--- src/rtl/data_pipe_nto1_if.sv ---
// data_pipe_nto1_if: wide-in / narrow-out handshake bundle for the unpacker.
// The unpacker connects through the slave modport; the producer/consumer
// side (or a testbench) uses the master modport.
interface data_pipe_nto1_if #(
  parameter int DSIZE = 4,
  parameter int NSIZE = 2,
  parameter int CNT_W = $clog2(NSIZE + 1)
);
  logic [DSIZE*NSIZE-1:0] wr_data;
  logic                   wr_vld;
  logic                   wr_ready;
  logic [CNT_W-1:0]       wr_num;
  logic                   wr_last;
  logic [DSIZE-1:0]       rd_data;
  logic                   rd_vld;
  logic                   rd_ready;
  logic                   rd_last;

  modport master (
    output wr_data, wr_vld, wr_num, wr_last, rd_ready,
    input  wr_ready, rd_data, rd_vld, rd_last
  );

  modport slave (
    input  wr_data, wr_vld, wr_num, wr_last, rd_ready,
    output wr_ready, rd_data, rd_vld, rd_last
  );
endinterface

--- src/rtl/data_pipe_nto1.sv ---
// data_pipe_nto1: width-down unpacker. Takes one wide word of NSIZE slices
// (DSIZE bits each) and emits the valid slices LSB first, one per narrow
// transfer, carrying packet framing through on rd_last.
//
// Build option: define DATA_PIPE_NTO1_PREFETCH_EN to add a second "next"
// wide register and a registered wr_ready (no rd_ready -> wr_ready path).
// Without it, a single holding register is used and wr_ready is
// combinational from rd_ready so back-to-back words still stream gap-free.
module data_pipe_nto1 #(
  parameter int DSIZE = 4,
  parameter int NSIZE = 2,
  parameter int CNT_W = $clog2(NSIZE + 1)
) (
  input  logic            clock,
  input  logic            rst,
  data_pipe_nto1_if.slave bus
);

  localparam logic [CNT_W-1:0] NSIZE_C = CNT_W'(NSIZE);

  localparam logic [0:0] EMPTY = 1'b0;
  localparam logic [0:0] LOAD  = 1'b1;

  // Current word being unpacked
  logic [0:0]             state;
  logic [DSIZE*NSIZE-1:0] hold_data;
  logic [CNT_W-1:0]       hold_num;
  logic                   hold_last;
  logic [CNT_W-1:0]       idx;

  logic [CNT_W-1:0] in_num;
  logic [DSIZE-1:0] cur_slice;
  logic             occupied;
  logic             last_slice;
  logic             rd_fire;
  logic             wr_fire;
  logic             wr_ready_int;

  assign occupied   = (state == LOAD);
  assign last_slice = occupied && (idx == (hold_num - CNT_W'(1)));
  assign rd_fire    = occupied && bus.rd_ready && !rst;
  assign wr_fire    = bus.wr_vld && wr_ready_int;

  // Normalise the incoming slice count: 0 and anything above NSIZE mean a full word
  always_comb begin
    in_num = bus.wr_num;
    if ((bus.wr_num == '0) || (bus.wr_num > NSIZE_C)) begin
      in_num = NSIZE_C;
    end
  end

  // Select the slice addressed by idx out of the holding register
  always_comb begin
    cur_slice = '0;
    for (int i = 0; i < NSIZE; i++) begin
      if (idx == CNT_W'(i)) begin
        cur_slice = hold_data[i*DSIZE +: DSIZE];
      end
    end
  end

  // Outputs are forced quiet while reset is held so nothing leaks mid-reset
  assign bus.rd_vld   = occupied && !rst;
  assign bus.rd_data  = rst ? '0 : cur_slice;
  assign bus.rd_last  = occupied && !rst && hold_last && last_slice;
  assign bus.wr_ready = wr_ready_int;

`ifdef DATA_PIPE_NTO1_PREFETCH_EN

  // Second wide slot that parks a word while the current one drains
  logic [DSIZE*NSIZE-1:0] nxt_data;
  logic [CNT_W-1:0]       nxt_num;
  logic                   nxt_last;
  logic                   nxt_full;
  logic                   nxt_full_d;
  logic                   wr_ready_q;
  logic                   cur_free;

  // The current slot is free this cycle if empty or its last slice leaves now
  assign cur_free     = !occupied || (rd_fire && last_slice);
  assign wr_ready_int = wr_ready_q && !rst;

  // Next-slot occupancy after this edge; wr_ready is that value registered.
  // A write can only fire when the next slot is empty, so when the current
  // slot frees up either the parked word or the incoming one moves in.
  always_comb begin
    nxt_full_d = nxt_full;
    if (cur_free) begin
      nxt_full_d = 1'b0;
    end else if (wr_fire) begin
      nxt_full_d = 1'b1;
    end
  end

  // Current-slot FSM: refill from the next slot first, then from the input
  always_ff @(posedge clock) begin
    if (rst) begin
      state     <= EMPTY;
      idx       <= '0;
      hold_data <= '0;
      hold_num  <= '0;
      hold_last <= 1'b0;
    end else if (cur_free) begin
      idx <= '0;
      if (nxt_full) begin
        state     <= LOAD;
        hold_data <= nxt_data;
        hold_num  <= nxt_num;
        hold_last <= nxt_last;
      end else if (wr_fire) begin
        state     <= LOAD;
        hold_data <= bus.wr_data;
        hold_num  <= in_num;
        hold_last <= bus.wr_last;
      end else begin
        state <= EMPTY;
      end
    end else if (rd_fire) begin
      idx <= idx + CNT_W'(1);
    end
  end

  // Next slot captures an accepted word only while the current slot is busy
  always_ff @(posedge clock) begin
    if (rst) begin
      nxt_data   <= '0;
      nxt_num    <= '0;
      nxt_last   <= 1'b0;
      nxt_full   <= 1'b0;
      wr_ready_q <= 1'b1;
    end else begin
      nxt_full   <= nxt_full_d;
      wr_ready_q <= !nxt_full_d;
      if (!cur_free && wr_fire) begin
        nxt_data <= bus.wr_data;
        nxt_num  <= in_num;
        nxt_last <= bus.wr_last;
      end
    end
  end

`else

  // Accept when empty, or when the last slice leaves in this same cycle
  assign wr_ready_int = !rst && (!occupied || (rd_fire && last_slice));

  // Single-register FSM: EMPTY -> LOAD on accept, LOAD -> EMPTY or reload on last slice
  always_ff @(posedge clock) begin
    if (rst) begin
      state     <= EMPTY;
      idx       <= '0;
      hold_data <= '0;
      hold_num  <= '0;
      hold_last <= 1'b0;
    end else if (wr_fire) begin
      state     <= LOAD;
      idx       <= '0;
      hold_data <= bus.wr_data;
      hold_num  <= in_num;
      hold_last <= bus.wr_last;
    end else if (rd_fire) begin
      if (last_slice) begin
        state <= EMPTY;
        idx   <= '0;
      end else begin
        idx <= idx + CNT_W'(1);
      end
    end
  end

`endif

endmodule

--- src/flat_wrapper.sv ---
// flat-port wrapper written by rule: the top's interface ports become plain ports
module data_pipe_nto1_flat 
#(
  parameter int DSIZE = 4,
  parameter int NSIZE = 2,
  parameter int CNT_W = $clog2(NSIZE + 1)
)
  (clock, rst, bus_wr_data, bus_wr_vld, bus_wr_num, bus_wr_last, bus_rd_ready, bus_wr_ready, bus_rd_data, bus_rd_vld, bus_rd_last);
  data_pipe_nto1_if #(.DSIZE(DSIZE), .NSIZE(NSIZE), .CNT_W(CNT_W)) bus_i ();
  input  logic clock;
  input  logic rst;
  input wire logic [$bits(bus_i.wr_data)-1:0] bus_wr_data;
  input wire logic [$bits(bus_i.wr_vld)-1:0] bus_wr_vld;
  input wire logic [$bits(bus_i.wr_num)-1:0] bus_wr_num;
  input wire logic [$bits(bus_i.wr_last)-1:0] bus_wr_last;
  input wire logic [$bits(bus_i.rd_ready)-1:0] bus_rd_ready;
  output wire logic [$bits(bus_i.wr_ready)-1:0] bus_wr_ready;
  output wire logic [$bits(bus_i.rd_data)-1:0] bus_rd_data;
  output wire logic [$bits(bus_i.rd_vld)-1:0] bus_rd_vld;
  output wire logic [$bits(bus_i.rd_last)-1:0] bus_rd_last;
  assign bus_i.wr_data = bus_wr_data;
  assign bus_i.wr_vld = bus_wr_vld;
  assign bus_i.wr_num = bus_wr_num;
  assign bus_i.wr_last = bus_wr_last;
  assign bus_i.rd_ready = bus_rd_ready;
  assign bus_wr_ready = bus_i.wr_ready;
  assign bus_rd_data = bus_i.rd_data;
  assign bus_rd_vld = bus_i.rd_vld;
  assign bus_rd_last = bus_i.rd_last;
  data_pipe_nto1 #(.DSIZE(DSIZE), .NSIZE(NSIZE), .CNT_W(CNT_W)) u_core (.clock(clock), .rst(rst), .bus(bus_i));
endmodule
--- config.mk ---
export PLATFORM = ihp-sg13g2
export DESIGN_NAME = data_pipe_nto1_flat
export DESIGN_NICKNAME = d
export VERILOG_FILES = /design/src/rtl/data_pipe_nto1_if.sv /design/src/rtl/data_pipe_nto1.sv /design/src/flat_wrapper.sv
export SDC_FILE = /design/constraint.sdc
export NUM_CORES = 1
export LEC_CHECK = 0
export BUFFER_PORTS_ARGS = -buffer_cell sg13g2_buf_2
export CORE_AREA = 35 35 98 101
export DETAILED_ROUTE_END_ITERATION = 8
export DIE_AREA = 0 0 133 136
export GPL_ROUTABILITY_DRIVEN = 0
export HOLD_SLACK_MARGIN = 0.02
export PLACE_DENSITY = 0.63
export RECOVER_POWER = 25
export SLEW_MARGIN = 0
export SYNTH_ARGS = -nofsm -noshare
export SYNTH_HDL_FRONTEND = slang
export SYNTH_SLANG_ARGS = --single-unit
--- constraint.sdc ---
create_clock -name clock -period 2.1 [get_ports clock]
set_clock_uncertainty 0.15 [all_clocks]
set_input_delay 0.105 -clock clock [delete_from_list [all_inputs] [get_ports clock]]
set_output_delay 0.105 -clock clock [all_outputs]
set_load 0.01 [all_outputs]
; ---- Yosys cells after proc, flatten, opt, wreduce, memory -nomap -nowiden
; Index checks and enable logic that the tools add are counted.
[classes]
magnitude_cmp = 1
n_addsub = 2
n_eq_ne = 2
reduce_logical = 19
mux = 8
[op_table]
columns = cell, count
row1 = two-way mux 4 bit, 3
row2 = logical AND 1 bit, 9
row3 = logical NOT 2 bit, 2
row4 = two-way mux 2 bit, 2
row5 = nonzero test 2 bit, 2
row6 = two-way mux 1 bit, 3
row7 = adder 2 x 1 -> 2 bit (second input constant), 1
row8 = == test 2 x 1 -> 1 bit (second input constant), 1
row9 = == test 2 bit, 1
row10 = greater-than comparator 2 bit (second input constant), 1
row11 = logical NOT 1 bit, 2
row12 = logical OR 1 bit, 2
row13 = AND reduction 2 bit, 1
row14 = OR reduction 2 bit, 1
row15 = subtractor 2 x 1 -> 2 bit (second input constant), 1
[word_totals]
regBits = 14
out_inout_bits = 7
wordCells = 37
inputBits = 15

; ---- Longest topological paths before layout
; Gate-level depths: netlist of the first run.
[depth]
depth_word = 9
depth_mapped = 5
depth_no_buf = 4

; ---- Worst setup path before layout of the first run
; No wires, ideal clock.
[synth_path]
path_type = reg-to-reg
start = register u_core.idx[1]
end = register u_core.hold_num[1]
n_path_buf = 1
required_ns = 1.828
path_slack_ns = 0.787
setup_ns = 0.122
path_stages_with_launch = 6
t_arrival_ns = 1.042
period_less_slack_ns = 1.313
cell_sequence = dfrbpq_1 xnor2_1 mux2_2 a22oi_1 buf_8 mux2_1
[synth_between]
elab_chain_cells = 6
[synth_lines]
columns = element, line
row1 = start: declaration, data_pipe_nto1.sv:29  ; logic [CNT_W-1:0] idx;
row2 = start signal: assignment, data_pipe_nto1.sv:166  ; idx <= idx + CNT_W'(1);
row3 = == test 2 bit, data_pipe_nto1.sv:40  ; assign last_slice = occupied && (idx == (hold_num - CNT_W'(1)));
row4 = logical AND 1 bit, data_pipe_nto1.sv:40
row5 = logical AND 1 bit, data_pipe_nto1.sv:145  ; assign wr_ready_int = !rst && (!occupied || (rd_fire && last_slice));
row6 = logical OR 1 bit, data_pipe_nto1.sv:145
row7 = logical AND 1 bit, data_pipe_nto1.sv:145
row8 = logical AND 1 bit, data_pipe_nto1.sv:42  ; assign wr_fire = bus.wr_vld && wr_ready_int;
row9 = end signal: assignment, data_pipe_nto1.sv:159  ; hold_num <= in_num;
row10 = end: declaration, data_pipe_nto1.sv:27  ; logic [CNT_W-1:0] hold_num;
; No other way between the ends.
; A chain may end at the register's enable or synchronous reset.

; ---- Worst setup path in the final report of the first run
[layout_path]
start = register u_core.idx[1]
end = register u_core.hold_data[7]
[layout_between]
elab_chain_cells = 6
[layout_lines]
columns = element, line
row1 = == test 2 bit, data_pipe_nto1.sv:40
row2 = logical AND 1 bit, data_pipe_nto1.sv:40
row3 = logical AND 1 bit, data_pipe_nto1.sv:145
row4 = logical OR 1 bit, data_pipe_nto1.sv:145
row5 = logical AND 1 bit, data_pipe_nto1.sv:145
row6 = logical AND 1 bit, data_pipe_nto1.sv:42
row7 = end signal: assignment, data_pipe_nto1.sv:158  ; hold_data <= bus.wr_data;
row8 = end: declaration, data_pipe_nto1.sv:26  ; logic [DSIZE*NSIZE-1:0] hold_data;
; No other way between the ends.

==> results of run 1 <==
[worst min-delay path, cell delays in order]
cell,delay [ns]
buf_2,0.06
nor2b_1,0.07
mux2_1,0.11
[metal layers]
metal	up-vias	part of all wire, %	global-route usage (%)
Metal2	296	52	5.53
Metal4	0	0.76	0
Metal3	6	47	3.97
Metal5	-	0	0
Metal1	400	-	-
[flip-flops by register name, indices dropped and copies added, names as in the netlist]
register and cells:
u_core.idx 2, u_core.hold_data 8, u_core.hold_last 1, u_core.occupied 1, u_core.hold_num 2
[area by class of cell]
type / instances / area (um2) / area share (%)
clock buffers: 3 / 27.2 / 1.41
inverters: 4 / 21.8 / 1.13
multi-input cells: 70 / 775 / 40.2
flip-flops and latches: 14 / 686 / 35.6
tie cells: 14 / 102 / 5.27
repair buffers: 33 / 318 / 16.5
[synthesized netlist by cell type, drive strengths merged]
cell | number | share of area (%)
a221oi | 1 | 0.94
and2 | 2 | 1.2
buf | 5 | 3.4
a22oi | 1 | 0.70
nand4 | 1 | 0.71
a21o | 1 | 0.82
and3 | 3 | 2.5
nand2b | 1 | 0.59
dfrbpq | 14 | 44
nor2b | 30 | 18
nor3 | 5 | 2.9
a21oi | 8 | 4.7
o21ai | 1 | 0.59
nand3 | 2 | 1.2
mux2 | 12 | 14
inv | 4 | 1.4
tiehi | 1 | 0.47
xnor2 | 1 | 0.94
nor2 | 1 | 0.47
[logic make-up (layout without fill, tap and decap cells)]
logic type	count (synthesis)	after routing
AO/OA/AOI/OAI	12	12
XOR/XNOR	1	1
buffers and inverters	9	40
flip-flops	14	14
multiplexers	12	12
other	1	14
AND/OR/NAND/NOR	45	45
[worst max-delay path by stage]
stage	endpoint	slack, ns	from	cells past startpoint
2_1_floorplan	u_core.hold_num[1]	0.79	u_core.idx[1]	5
3_3_place_gp	u_core.hold_data[7]	0.56	u_core.idx[1]	5
3_5_place_dp	u_core.hold_data[7]	0.53	u_core.idx[1]	5
4_1_cts	u_core.hold_data[7]	0.49	u_core.idx[1]	5
5_1_grt	u_core.hold_data[7]	0.39	u_core.idx[1]	5
6_report	u_core.hold_data[7]	0.51	u_core.idx[1]	5
[where the power goes]
group,switching (mW),total [mW],internal (mW)
Combinational,0.0318,0.0792,0.0474
Clock,0.0503,0.0792,0.0288
Sequential,0.00728,0.384,0.377
Total,0.0894,0.542,0.453
[through the flow]
| step | area, um2 | total power [mW] |
|---|---|---|
| 2_1_floorplan | 1640 | 0.444 |
| 3_3_place_gp | 1830 | 0.465 |
| 3_5_place_dp | 1830 | 0.466 |
| 4_1_cts | 1920 | 0.547 |
| 5_1_grt | 1930 | 0.562 |
| 6_report | 1930 | 0.542 |
==> impl_metrics.env, run 1 <==
export IMPL_status="complete, no violations"
export IMPL_viasPerCell=5.09
export IMPL_yosysUniqueCellTypes=21
export IMPL_grt_pass1_vias=740
export IMPL_wl_metal2_mm=1.57
export IMPL_drc=0
export IMPL_critPathArrivalTime_ns=1.51
export IMPL_worstSetupStartpointType="flip-flop"
export IMPL_fin_crit_sh_pct=75.9
export IMPL_cts_tree="built"
export IMPL_metal4_length_um=23
export IMPL_cts_setup_buffers=0
export IMPL_layout_min_cycle_time_ns=1.59
export IMPL_wire_per_inst_um=21.8
export IMPL_p_leak_nw=124
export IMPL_reg2reg_depth=5
export IMPL_fin_util_pct=50.7
export IMPL_postRouteAntennaNets=0
export IMPL_setup_ws_ns=0.507
export IMPL_clkTransAtPathRegs_ns=0.08
export IMPL_die_area_mm2=0.0181
export IMPL_antenna_found_initial=0
export IMPL_io_buffers=21
export IMPL_die_h_um=136
export IMPL_finalNetCount=155
export IMPL_cts_htree_levels=1
export IMPL_setup_viol=0
export IMPL_crit_path_end_kind="flip-flop"
export IMPL_placed_cells=130
export IMPL_area_growth_pct=24.9
export IMPL_ctsResizeCount=0
export IMPL_p_per_area_mw_per_mm2=281
export IMPL_diodes=0
export IMPL_final_common_cell="nor2b_1"
export IMPL_grt_overflow=0
export IMPL_clkSinkCount=14
export IMPL_setup_tns_ns=0
export IMPL_final_cells=138
export IMPL_coreArea_mm2=0.00380
export IMPL_crit_fanout=7
export IMPL_grt_max_degree=9
export IMPL_drive_above_1_share_pct=16.7
export IMPL_min_path_cells=3
export IMPL_cpPeakStageDelay_ns=0.27
export IMPL_hp_class="input pin to flip-flop"
export IMPL_grt_pass1_wl_mm=4.57
export IMPL_dp_hpwl_mm=2.48
export IMPL_taps=0
export IMPL_rows=16
export IMPL_ys_ff_latch=14
export IMPL_yosysSeqAreaShare_pct=44.4
export IMPL_regToRegStartpoint="u_core.idx[1]"
export IMPL_tightest_slew_ns=0.265
export IMPL_min_to="u_core.hold_data[5]"
export IMPL_clock_latency_ns=0.17
export IMPL_drtIter0Drc=9
export IMPL_cp_num_buf_inv=1
export IMPL_via_count=702
export IMPL_cp_required_ns=2.01
export IMPL_n_fill_cell=236
export IMPL_postCtsHoldBufs=4
export IMPL_cp_top_family="multiplexers"
export IMPL_fin_hold_ws_ns=0.0354
export IMPL_timing_fmax_mhz=628
export IMPL_first_pass_iters=4
export IMPL_start_util_pct=40.6
export IMPL_slew_headroom_pct=89.4
export IMPL_final_cell_mix="nor2b_1 (30), buf_2 (21), dfrbpq_1 (14), tiehi (14)"
export IMPL_pre_cts_slack_ns=0.525
export IMPL_syn_area_mm2=0.00154
export IMPL_cts_buffers_inserted=3
export IMPL_clk_path_buf_depth=2
export IMPL_synthMuxAreaShare_pct=14.5
export IMPL_drv_cap=0
export IMPL_reg2reg_to="u_core.hold_data[7]"
export IMPL_cp_slowest_cell="dfrbpq_1"
export IMPL_synth_avg_cell_area_um2=16.4
export IMPL_slew_violations=0
export IMPL_rrSetupSlack_ns=0.51
export IMPL_path_cells="xnor2_1 -> mux2_1 -> a22oi_1 -> buf_1 -> mux2_2"
export IMPL_dieWidth_um=133
export IMPL_io_pins=22
export IMPL_hp_start="bus_wr_data[5]"
export IMPL_track_usage_pct=2.33
export IMPL_synthSimpleGateAreaFrac_pct=27.1
export IMPL_clockRootBuffer="buf_2"
export IMPL_rsz0062_at_grt="no"
export IMPL_yosys_warnings=1
export IMPL_synth_compound_area_share_pct=7.75
export IMPL_synth_comb_area_leader="simple AND/OR/NAND/NOR gates"
export IMPL_postSynthCellCount=94
export IMPL_drt_total_wl_mm=3.01
export IMPL_synth_xor_area_share_pct=0.940
export IMPL_drv_fanout=0
export IMPL_ir_drop_mv=1.48
export IMPL_finalHoldViolations=0
export IMPL_wl_metal3_mm=1.41
export IMPL_critical_path_class="flip-flop to flip-flop"
(Power assumes the default switching activity.)
==> run 2: changes to the inputs <==
==> constraint.sdc (replaced) <==
create_clock -name clock -period 1.6 [get_ports clock]
set_clock_uncertainty 0.15 [all_clocks]
set_input_delay 0.08 -clock clock [delete_from_list [all_inputs] [get_ports clock]]
set_output_delay 0.08 -clock clock [all_outputs]
set_load 0.01 [all_outputs]
==> impl_metrics.env, run 2 (synthesis results as in run 1) <==
export IMPL_status="complete, no violations"
export IMPL_coreArea_mm2=0.00380
export IMPL_hp_class="input pin to flip-flop"
export IMPL_dieWidth_um=133
export IMPL_via_count=700
export IMPL_clockRootBuffer="buf_2"
export IMPL_regMostFlops="u_core.hold_data"
export IMPL_p_per_area_mw_per_mm2=355
export IMPL_clk_path_buf_depth=2
export IMPL_rsz0062_at_grt="no"
export IMPL_total_power_uw=720
export IMPL_p_leak_nw=118
export IMPL_crit_path_end_kind="flip-flop"
export IMPL_grt_overflow=0
export IMPL_cp_required_ns=1.52
export IMPL_finalHoldViolations=0
export IMPL_dp_hpwl_mm=2.45
export IMPL_use_metal4_pct=0
export IMPL_drtIter0Drc=29
export IMPL_drc=0
export IMPL_diodes=0
export IMPL_die_h_um=136
export IMPL_fin_util_pct=53.3
export IMPL_dpl_cell_area_mm2=0.00183
export IMPL_placed_cells=130
export IMPL_cpPeakStageDelay_ns=0.27
export IMPL_cts_tree="built"
export IMPL_layout_min_cycle_time_ns=1.44
export IMPL_setup_ws_ns=0.156
export IMPL_rows=16
export IMPL_setup_tns_ns=0
export IMPL_worstSetupStartpointType="flip-flop"
export IMPL_ctsResizeCount=0
export IMPL_p_sw_uw=118
export IMPL_clkSinkCount=14
export IMPL_taps=0
export IMPL_busiest_layer="Metal2"
export IMPL_final_common_cell="nor2b_1"
export IMPL_clkPwrFrac_pct=14.4
export IMPL_viasPerCell=4.86
export IMPL_final_cell_mix="nor2b_1 (30), buf_2 (22), dfrbpq_1 (14), tiehi (14), dlygate4sd3_1 (11)"
export IMPL_clock_latency_ns=0.17
export IMPL_antenna_found_initial=0
export IMPL_ir_drop_mv=3.04
export IMPL_crit_fanout=8
export IMPL_final_cells=144
export IMPL_combPwrFrac_pct=15.7
export IMPL_drv_fanout=0
export IMPL_start_util_pct=40.6
export IMPL_setup_viol=0
export IMPL_slew_violations=0
export IMPL_cts_setup_buffers=0
export IMPL_track_usage_pct=2.27
export IMPL_critical_path_class="flip-flop to flip-flop"
export IMPL_die_area_mm2=0.0181
export IMPL_cts_htree_levels=1
export IMPL_drt_total_wl_mm=2.95
export IMPL_finalNetCount=161
export IMPL_drv_cap=0
export IMPL_largest_register_ff_count=8
export IMPL_postRouteAntennaNets=0
export IMPL_critPathArrivalTime_ns=1.36
export IMPL_fin_hold_ws_ns=0.0296
export IMPL_slew_headroom_pct=93.3
export IMPL_first_pass_iters=3
export IMPL_stdcell_area_mm2=0.00203
export IMPL_p_int_uw=602
export IMPL_io_buffers=21
export IMPL_grt_max_degree=9
export IMPL_area_growth_pct=31.4
export IMPL_swShare_pct=16.3
export IMPL_grt_pass1_vias=730
export IMPL_tightest_slew_ns=0.168
export IMPL_timing_fmax_mhz=692
export IMPL_wire_per_inst_um=20.5
export IMPL_io_pins=22
export IMPL_cp_slowest_cell="dfrbpq_1"
export IMPL_metal3_usage_pct=3.87
export IMPL_metal2_usage_pct=5.40
export IMPL_seqPwrFrac_pct=69.9
export IMPL_path_cells="xnor2_1 -> mux2_1 -> a22oi_1 -> buf_2 -> mux2_2"
export IMPL_n_fill_cell=236
export IMPL_pre_cts_slack_ns=0.210
export IMPL_cts_buffers_inserted=3
export IMPL_clkTransAtPathRegs_ns=0.07
export IMPL_grt_pass1_wl_mm=4.46
export IMPL_drive_above_1_share_pct=16.7
export IMPL_largestRegisters="u_core.hold_data: 8 flops, u_core.hold_num: 2 flops, u_core.idx: 2 flops"
export IMPL_fin_crit_sh_pct=90.3
-- run 2: power by group through the flow --
stage	Combinational (mW)	Sequential (mW)	Clock [mW]
5_1_grt	0.124	0.504	0.116
3_3_place_gp	0.0968	0.513	0
3_5_place_dp	0.0986	0.513	0
4_1_cts	0.114	0.503	0.107
2_1_floorplan	0.0732	0.509	0
6_report	0.113	0.503	0.104
-- run 2: layout make-up --
| cell class | instances | area [um2] | share of cell area [%] |
|---|---|---|---|
| multi-input combinational | 70 | 775 | 38.2 |
| timing repair buffer | 39 | 417 | 20.6 |
| sequential | 14 | 686 | 33.8 |
| inverter | 4 | 21.8 | 1.07 |
| tie | 14 | 102 | 5.01 |
| clock buffer | 3 | 27.2 | 1.34 |
-- run 2: repair_timing --
item / 4_1_cts / 5_1_grt
hold buffers: 10 / 1
endpoints found under the hold margin: 11 / 1
endpoints found under the setup margin: 0 / 0
-- run 2: critical path, delay by kind of cell, from the launching register on --
family | cells | cell delay (ns)
muxes | 2 | 0.44
AOI/OAI and AO/OA | 1 | 0.11
DFF | 1 | 0.27
xor gates and xnor gates | 1 | 0.18
buffers and inverters | 1 | 0.18
-- run 2: path summary, 6_finish.rpt --
path	start	end	slack (ns)	cells past startpoint
worst max-delay path	u_core.idx[1]	u_core.hold_data[0]	0.16	5
worst min-delay path	bus_wr_data[7]	u_core.hold_data[7]	0.03	3
worst max register to register	u_core.idx[1]	u_core.hold_data[0]	0.16	5
worst min register to register	u_core.occupied	u_core.idx[0]	0.23	2
-- run 2: per-layer routing --
metal	wire length, um	vias to the layer above
Metal2	1570	280
Metal4	26	0
Metal3	1360	8
Metal1	-	412
Metal5	0	-
==> run 3: changes to the inputs <==
--- a/config.mk
+++ b/config.mk
@@ -12,7 +12,6 @@
 export GPL_ROUTABILITY_DRIVEN = 0
 export HOLD_SLACK_MARGIN = 0.02
 export PLACE_DENSITY = 0.63
-export RECOVER_POWER = 25
 export SLEW_MARGIN = 0
 export SYNTH_ARGS = -nofsm -noshare
 export SYNTH_HDL_FRONTEND = slang
==> impl_metrics.env, run 3 (synthesis results as in run 1) <==
export IMPL_status="complete, no violations"
export IMPL_setup_viol=0
export IMPL_fin_util_pct=53.5
export IMPL_p_per_area_mw_per_mm2=354
export IMPL_finalNetCount=161
export IMPL_cts_tree="built"
export IMPL_crit_fanout=8
export IMPL_coreArea_mm2=0.00380
export IMPL_wire_per_inst_um=20.5
export IMPL_diodes=0
export IMPL_clkSinkCount=14
export IMPL_postRouteAntennaNets=0
export IMPL_grt_max_degree=9
export IMPL_cpPeakStageDelay_ns=0.27
export IMPL_dp_hpwl_mm=2.45
export IMPL_clockRootBuffer="buf_2"
export IMPL_stdcell_area_mm2=0.00204
export IMPL_cp_slowest_cell="dfrbpq_1"
export IMPL_setup_tns_ns=0
export IMPL_final_cells=144
export IMPL_regMostFlops="u_core.hold_data"
export IMPL_dpl_cell_area_mm2=0.00183
export IMPL_start_util_pct=40.6
export IMPL_pre_cts_slack_ns=0.210
export IMPL_multi_input_area_um2=777
export IMPL_n_fill_cell=235
export IMPL_top_layer="Metal4"
export IMPL_rows=16
export IMPL_antenna_found_initial=0
export IMPL_ir_drop_mv=3.04
export IMPL_drc=0
export IMPL_cp_num_buf_inv=1
export IMPL_dieWidth_um=133
export IMPL_die_area_mm2=0.0181
export IMPL_rsz0062_at_grt="no"
export IMPL_clkTransAtPathRegs_ns=0.07
export IMPL_track_usage_pct=2.27
export IMPL_layout_min_cycle_time_ns=1.44
export IMPL_ctsResizeCount=0
export IMPL_io_buffers=21
export IMPL_path_cells="xnor2_1 -> mux2_2 -> a22oi_1 -> buf_2 -> mux2_2"
export IMPL_fin_crit_sh_pct=89.9
export IMPL_critical_path_class="flip-flop to flip-flop"
export IMPL_wl_metal2_mm=1.57
export IMPL_final_common_cell="nor2b_1"
export IMPL_drt_total_wl_mm=2.96
export IMPL_taps=0
export IMPL_fin_hold_ws_ns=0.0296
export IMPL_grt_pass1_vias=730
export IMPL_total_power_uw=721
export IMPL_grt_pass1_wl_mm=4.46
export IMPL_seqCellArea_um2=686
export IMPL_grt_overflow=0
export IMPL_setup_ws_ns=0.161
export IMPL_cts_setup_buffers=0
export IMPL_cts_buffers_inserted=3
export IMPL_cp_required_ns=1.52
export IMPL_cp_common_cell="mux2_2"
export IMPL_p_leak_nw=118
export IMPL_slew_violations=0
export IMPL_first_pass_iters=3
export IMPL_slew_headroom_pct=93.3
export IMPL_wl_metal3_mm=1.36
export IMPL_via_count=701
export IMPL_timing_fmax_mhz=695
export IMPL_viasPerCell=4.87
export IMPL_die_h_um=136
export IMPL_hp_class="input pin to flip-flop"
export IMPL_io_pins=22
export IMPL_worstSetupStartpointType="flip-flop"
export IMPL_crit_path_end_kind="flip-flop"
export IMPL_drtIter0Drc=34
export IMPL_tightest_slew_ns=0.168
export IMPL_drive_above_1_share_pct=19.4
export IMPL_drv_cap=0
export IMPL_cts_htree_levels=1
export IMPL_cp_top_family="multiplexers"
export IMPL_drv_fanout=0
export IMPL_clk_path_buf_depth=2
export IMPL_clock_latency_ns=0.17
export IMPL_final_cell_mix="nor2b_1 (30), buf_2 (25), dfrbpq_1 (14), tiehi (14), dlygate4sd3_1 (11)"
export IMPL_placed_cells=130
export IMPL_critPathArrivalTime_ns=1.35
export IMPL_largestRegisters="u_core.hold_data: 8 flops, u_core.hold_num: 2 flops, u_core.idx: 2 flops"
export IMPL_metal4_length_um=26
export IMPL_area_growth_pct=31.8
export IMPL_finalHoldViolations=0
export IMPL_largest_register_ff_count=8
## run 3: metal layers
layer | GRT usage (%) | up-vias
Metal1 | - | 412
Metal2 | 5.40 | 281
Metal3 | 3.87 | 8
Metal4 | 0 | 0
Metal5 | 0 | -
## run 3: area by class of cell
type	instances	share of cell area (%)
Clock buffer	3	1.34
Timing Repair Buffer	39	20.8
Inverter	4	1.07
Tie cell	14	4.99
Multi-Input combinational cell	70	38.1
Sequential cell	14	33.7
## run 3: repair_timing
| item | 4_1_cts | 5_1_grt |
|---|---|---|
| hold buffers | 10 | 1 |
| endpoints found under the hold margin | 11 | 1 |
| endpoints found under the setup margin | 0 | 0 |
## run 3: worst register-to-register path: stages (launching register included)
cell and delay [ns]:
dfrbpq_1 0.27, xnor2_1 0.18, mux2_2 0.24, a22oi_1 0.10
buf_2 0.18, mux2_2 0.20
## run 3: power breakdown
part	switching [mW]	internal, mW	total (mW)
clock network	0.0656	0.0378	0.103
logic	0.0428	0.0713	0.114
registers	0.00902	0.494	0.503
total	0.117	0.603	0.721
## run 3: final timing paths
path | startpoint | endpoint | slack (ns) | depth (start not counted)
max | u_core.idx[1] | u_core.hold_data[0] | 0.16 | 5
min | bus_wr_data[7] | u_core.hold_data[7] | 0.03 | 3
max reg2reg | u_core.idx[1] | u_core.hold_data[0] | 0.16 | 5
min reg2reg | u_core.occupied | u_core.idx[0] | 0.22 | 2
